$ cat src/rtl/regfile_pkg.sv
// Shared constants and state encoding for the register-file write-port scheduler.
package regfile_pkg;

    localparam int AW   = 2;
    localparam int DW   = 4;
    localparam int NREG = 4;

    localparam logic ST_INIT = 1'b0;
    localparam logic ST_RUN  = 1'b1;

    typedef enum logic {
        S_INIT = ST_INIT,
        S_RUN  = ST_RUN
    } state_e;

endpackage

$ cat src/rtl/regfile_write_sched_rr_arb2.sv
// Two-way round-robin arbiter: the requester not granted most recently wins a tie.
module rr_arb2 (
    input  logic       clk,
    input  logic       rst,
    input  logic [1:0] req,
    output logic [1:0] gnt,
    output logic       ptr
);

    logic ptr_q;
    logic ptr_d;

    always_comb begin
        gnt[0] = req[0] & (~req[1] | ~ptr_q);
        gnt[1] = req[1] & (~req[0] |  ptr_q);
        ptr_d  = ptr_q;
        if (gnt[0]) begin
            ptr_d = 1'b1;
        end else if (gnt[1]) begin
            ptr_d = 1'b0;
        end
    end

    always_ff @(posedge clk) begin
        if (rst) begin
            ptr_q <= 1'b0;
        end else begin
            ptr_q <= ptr_d;
        end
    end

    assign ptr = ptr_q;

endmodule

$ cat src/rtl/regfile_write_sched.sv
// Write-port scheduler: clears the register file after reset, then shares its
// single write port between two valid/ready requesters in round-robin order.
//
//   state  | meaning
//   S_INIT | issuing one clear write per cycle, readies held low
//   S_RUN  | arbitrating requesters, init_done high
module regfile_write_sched
    import regfile_pkg::*;
(
    input  logic          clk,
    input  logic          rst,
    input  logic          req0_valid,
    input  logic [AW-1:0] req0_addr,
    input  logic [DW-1:0] req0_data,
    output logic          req0_ready,
    input  logic          req1_valid,
    input  logic [AW-1:0] req1_addr,
    input  logic [DW-1:0] req1_data,
    output logic          req1_ready,
    output logic [AW-1:0] rf_rw,
    output logic [DW-1:0] rf_dw,
    output logic          rf_rwe,
    output logic          init_done
);

    localparam int CW = AW + 1;

    state_e        state_q, state_d;
    logic [CW-1:0] cnt_q, cnt_d;
    logic          rwe_q, rwe_d;
    logic [AW-1:0] rw_q, rw_d;
    logic [DW-1:0] dw_q, dw_d;

    logic [1:0]    arb_req;
    logic [1:0]    gnt;
    logic          unused_ptr;

    // Requests are masked during reset so nothing is accepted that would be discarded.
    assign arb_req = {req1_valid, req0_valid} & {2{(state_q == S_RUN) && !rst}};

    rr_arb2 u_arb (
        .clk (clk),
        .rst (rst),
        .req (arb_req),
        .gnt (gnt),
        .ptr (unused_ptr)
    );

    always_comb begin
        state_d = state_q;
        cnt_d   = cnt_q;
        rwe_d   = 1'b0;
        rw_d    = rw_q;
        dw_d    = dw_q;
        unique case (state_q)
            S_INIT: begin
                // The counter stops one past the last register so init_done rises
                // only after the final clear has been presented to the file.
                if (cnt_q == CW'(NREG)) begin
                    state_d = S_RUN;
                    cnt_d   = '0;
                end else begin
                    rwe_d = 1'b1;
                    rw_d  = cnt_q[AW-1:0];
                    dw_d  = '0;
                    cnt_d = cnt_q + CW'(1);
                end
            end
            S_RUN: begin
                if (gnt[0]) begin
                    rwe_d = 1'b1;
                    rw_d  = req0_addr;
                    dw_d  = req0_data;
                end else if (gnt[1]) begin
                    rwe_d = 1'b1;
                    rw_d  = req1_addr;
                    dw_d  = req1_data;
                end
            end
            default: state_d = S_INIT;
        endcase
    end

    always_ff @(posedge clk) begin
        if (rst) begin
            state_q <= S_INIT;
            cnt_q   <= '0;
            rwe_q   <= 1'b0;
            rw_q    <= '0;
            dw_q    <= '0;
        end else begin
            state_q <= state_d;
            cnt_q   <= cnt_d;
            rwe_q   <= rwe_d;
            rw_q    <= rw_d;
            dw_q    <= dw_d;
        end
    end

    assign req0_ready = gnt[0];
    assign req1_ready = gnt[1];
    assign rf_rwe     = rwe_q;
    assign rf_rw      = rw_q;
    assign rf_dw      = dw_q;
    assign init_done  = (state_q == S_RUN);

endmodule
$ cat config.mk
export PLATFORM = asap7
export DESIGN_NAME = regfile_write_sched
export DESIGN_NICKNAME = d
export VERILOG_FILES = /design/src/rtl/regfile_pkg.sv /design/src/rtl/regfile_write_sched_rr_arb2.sv /design/src/rtl/regfile_write_sched.sv
export SDC_FILE = /design/constraint.sdc
export NUM_CORES = 1
export LEC_CHECK = 0
export CORE_MARGIN = 1.5
export CORE_UTILIZATION = 55
export CORNER = BC
export DETAILED_ROUTE_END_ITERATION = 10
export DONT_BUFFER_PORTS = 1
export PLACE_DENSITY_LB_ADDON = 0.08
export SLEW_MARGIN = 20
export SYNTH_ARGS = -nofsm -noshare
export SYNTH_HDL_FRONTEND = slang
export SYNTH_SLANG_ARGS = --single-unit
$ cat constraint.sdc
# times in ps, capacitances in fF
create_clock -name clk -period 480 [get_ports clk]
set_clock_uncertainty 15 [all_clocks]
set_input_delay 96 -clock clk [delete_from_list [all_inputs] [get_ports clk]]
set_output_delay 96 -clock clk [all_outputs]
set_load 5 [all_outputs]
==> impl_metrics.env <==
export IMPL_maxSlewViolCount=0
export IMPL_hold_depth=1
export IMPL_drc=0
export IMPL_ys_warn_count=1
export IMPL_finalWeightedCongestion=0.479
export IMPL_placedCellCount=103
export IMPL_drive_gt1_share_pct=39.5
export IMPL_rr_worst_depth=4
export IMPL_fin_setup_tns_ps=0
export IMPL_dr_total_vias=659
export IMPL_cts_buffer_depth=2
export IMPL_viasPerCell=6.22
export IMPL_path_max_fanout=9
export IMPL_cts_root_buf="BUFx2"
export IMPL_r2r_start="init_done"
export IMPL_clk_pin_slew_ps=16
export IMPL_critical_path_required_ps=369
export IMPL_crit_chain="OR2x2 > AO211x2 > INVx4"
export IMPL_area_growth_pct=7.10
export IMPL_ys_ff_latch=12
export IMPL_critical_path_arrival_ps=160
export IMPL_hold_class="reg2reg"
export IMPL_fin_area_um2=10.8
export IMPL_nNetsFinal=94
export IMPL_timing_rr_end="rf_dw[2]"
export IMPL_fmax_mhz=3690
export IMPL_crit_path_start_kind="register"
export IMPL_grt_usage_pct=4.72
export IMPL_p_leak_nw=6.27
export IMPL_power_density_nw_per_um2=7760
export IMPL_peakVddDrop_mv=1.76
export IMPL_clock_sinks=12
export IMPL_clock_latency_ps=30
export IMPL_seq_area_um2=3.50
export IMPL_cts_tree="done"
export IMPL_tightestPinTransition_ps=61.3
export IMPL_wl_per_cell_um=1.72
export IMPL_dieHeight_um=7.28
export IMPL_cts_setup_buffers=0
export IMPL_setup_ws_ps=209
export IMPL_reg2reg_slack_ps=285
export IMPL_drtPass1Iterations=2
export IMPL_synth_area_um2=10.1
export IMPL_drtAntennaViolNets=0
export IMPL_synth_avg_cell_area_um2=0.132
export IMPL_cp_end_kind="primary output"
export IMPL_placed_area_um2=10.6
export IMPL_cts_buffers=3
export IMPL_diodes=0
export IMPL_top_level_ports=26
export IMPL_fillers=94
export IMPL_fp_coreArea_um2=17.1
export IMPL_cp_top_family="flip-flops"
export IMPL_layout_min_cycle_time_ps=271
export IMPL_syn_nets=92
export IMPL_holdPathEnd="rf_rw[0]"
export IMPL_ys_seq_area_share_pct=34.8
export IMPL_finalCritPeriodShare_pct=56.4
export IMPL_critical_path_max_stage_delay_ps=62
export IMPL_status="complete, no violations"
export IMPL_drt_iter0_drc=24
export IMPL_path_buf_inv=1
export IMPL_syn_inst=76
export IMPL_multi_input_comb_area_um2=5.37
export IMPL_finalHoldViolCount=0
export IMPL_ctsResizeCount=0
export IMPL_drv_cap=0
export IMPL_fin_hold_ws_ps=27.1
export IMPL_ys_types=25
export IMPL_criticalPathCategory="reg2out"
export IMPL_grt_max_degree=11
export IMPL_finalSetupViolCount=0
export IMPL_grt_pass1_vias=712
export IMPL_hp_start="rf_rw[0]"
export IMPL_grt_overflow=0
export IMPL_grt_pass1_wl_um=303
export IMPL_io_buffer_count=0
export IMPL_hpwl_um=148
export IMPL_die_w_um=7.28
export IMPL_maxSlewHeadroom_pct=80.8
export IMPL_crit_slowest_cell="DFFHQNx1"
export IMPL_rsz0062_at_grt="no"
export IMPL_cts_hold_buf=0
export IMPL_dp_slack_ps=216
export IMPL_start_util_pct=59.0
export IMPL_final_cell_count_no_fill=106
export IMPL_die_area_um2=52.9
export IMPL_cts_max_level=1
export IMPL_row_count=15
export IMPL_wirelength_um=182
## synthesized netlist by cell type (all sizes together)
master  number  share of area, %
INV         17               8.1
AND2        12                10
DFFHQN      12                35
AO21         4               3.5
AO32         4               4.6
OA221        4               9.3
BUF          3               3.8
OA21         3               3.0
AOI21        2               2.3
NOR2         2               1.7
OR3          2               1.7
AND3         1              0.87
AO211        1               2.3
AO221        1               1.4
AO31         1               2.3
AO33         1               1.4
AOI211       1               1.7
AOI221       1               2.0
NAND2        1              0.87
OA211        1               1.2
OR2          1              0.87
XNOR2        1               1.6
## flip-flops by register name, summed over array words and instances, names as in the netlist
name and flops:
u_arb.ptr 1, rf_dw 4, cnt_q 3, rf_rw 2, rf_rwe 1, init_done 1
## kinds of logic (layout without fill, tap and decap cells)
group                  after synthesis  after routing  share of synthesized area [%]
AO/OA/AOI/OAI                       24             24                           35.2
AND/OR/NAND/NOR                     19             19                           16.5
buffers and inverters               20             20                           11.9
XOR/XNOR                             1              1                           1.59
flip-flops                          12             12                           34.8
## area by class of cell
type / instances / area share (%)
flip-flops and latches: 12 / 32.5
multi-input cells: 44 / 49.8
well taps: 30 / 8.12
clock buffers: 3 / 2.03
inverters: 17 / 7.58
## layer usage
layer  share of wire (%)  up-vias  GRT usage [%]  routed length [um]
M2                    31      335           7.95                  57
M6                     0        0              0                   0
M1                     -      262              -                   -
M3                    40       38           7.91                  72
M7                     0        -              0                   0
M4                   9.9       24           2.92                  18
M5                    18        0           5.03                  33
## report_power, final
group | switching (mW) | internal (mW)
clock | 0.0122 | 0.00847
combinational | 0.0103 | 0.00798
sequential | 0.00252 | 0.0421
## through the flow
stage,total power [mW],utilization [%]
3_5_place_dp,0.0643,61.9
4_1_cts,0.0835,63.2
2_1_floorplan,0.0640,-
5_1_grt,0.0859,63.2
3_3_place_gp,0.0642,61.9
6_report,0.0836,63.2
## placed cells by master, fill, tap and decap left out, drive strengths merged, types with 2 or more instances in the layout
cell / count
INV: 17
AND2: 12
DFFHQN: 12
AO21: 4
AO32: 4
OA221: 4
OA21: 3
BUF: 3
NOR2: 2
OR3: 2
AOI21: 2
## worst max-delay path by stage
stage                     cells after the start  startpoint          to
after global routing                          3   init_done  req0_ready
final                                         3   init_done  req0_ready
after floorplan                               4         rst  req0_ready
after global placement                        3         rst  req0_ready
after CTS                                     3   init_done  req0_ready
after detailed placement                      3         rst  req0_ready
(Power assumes the default switching activity.)
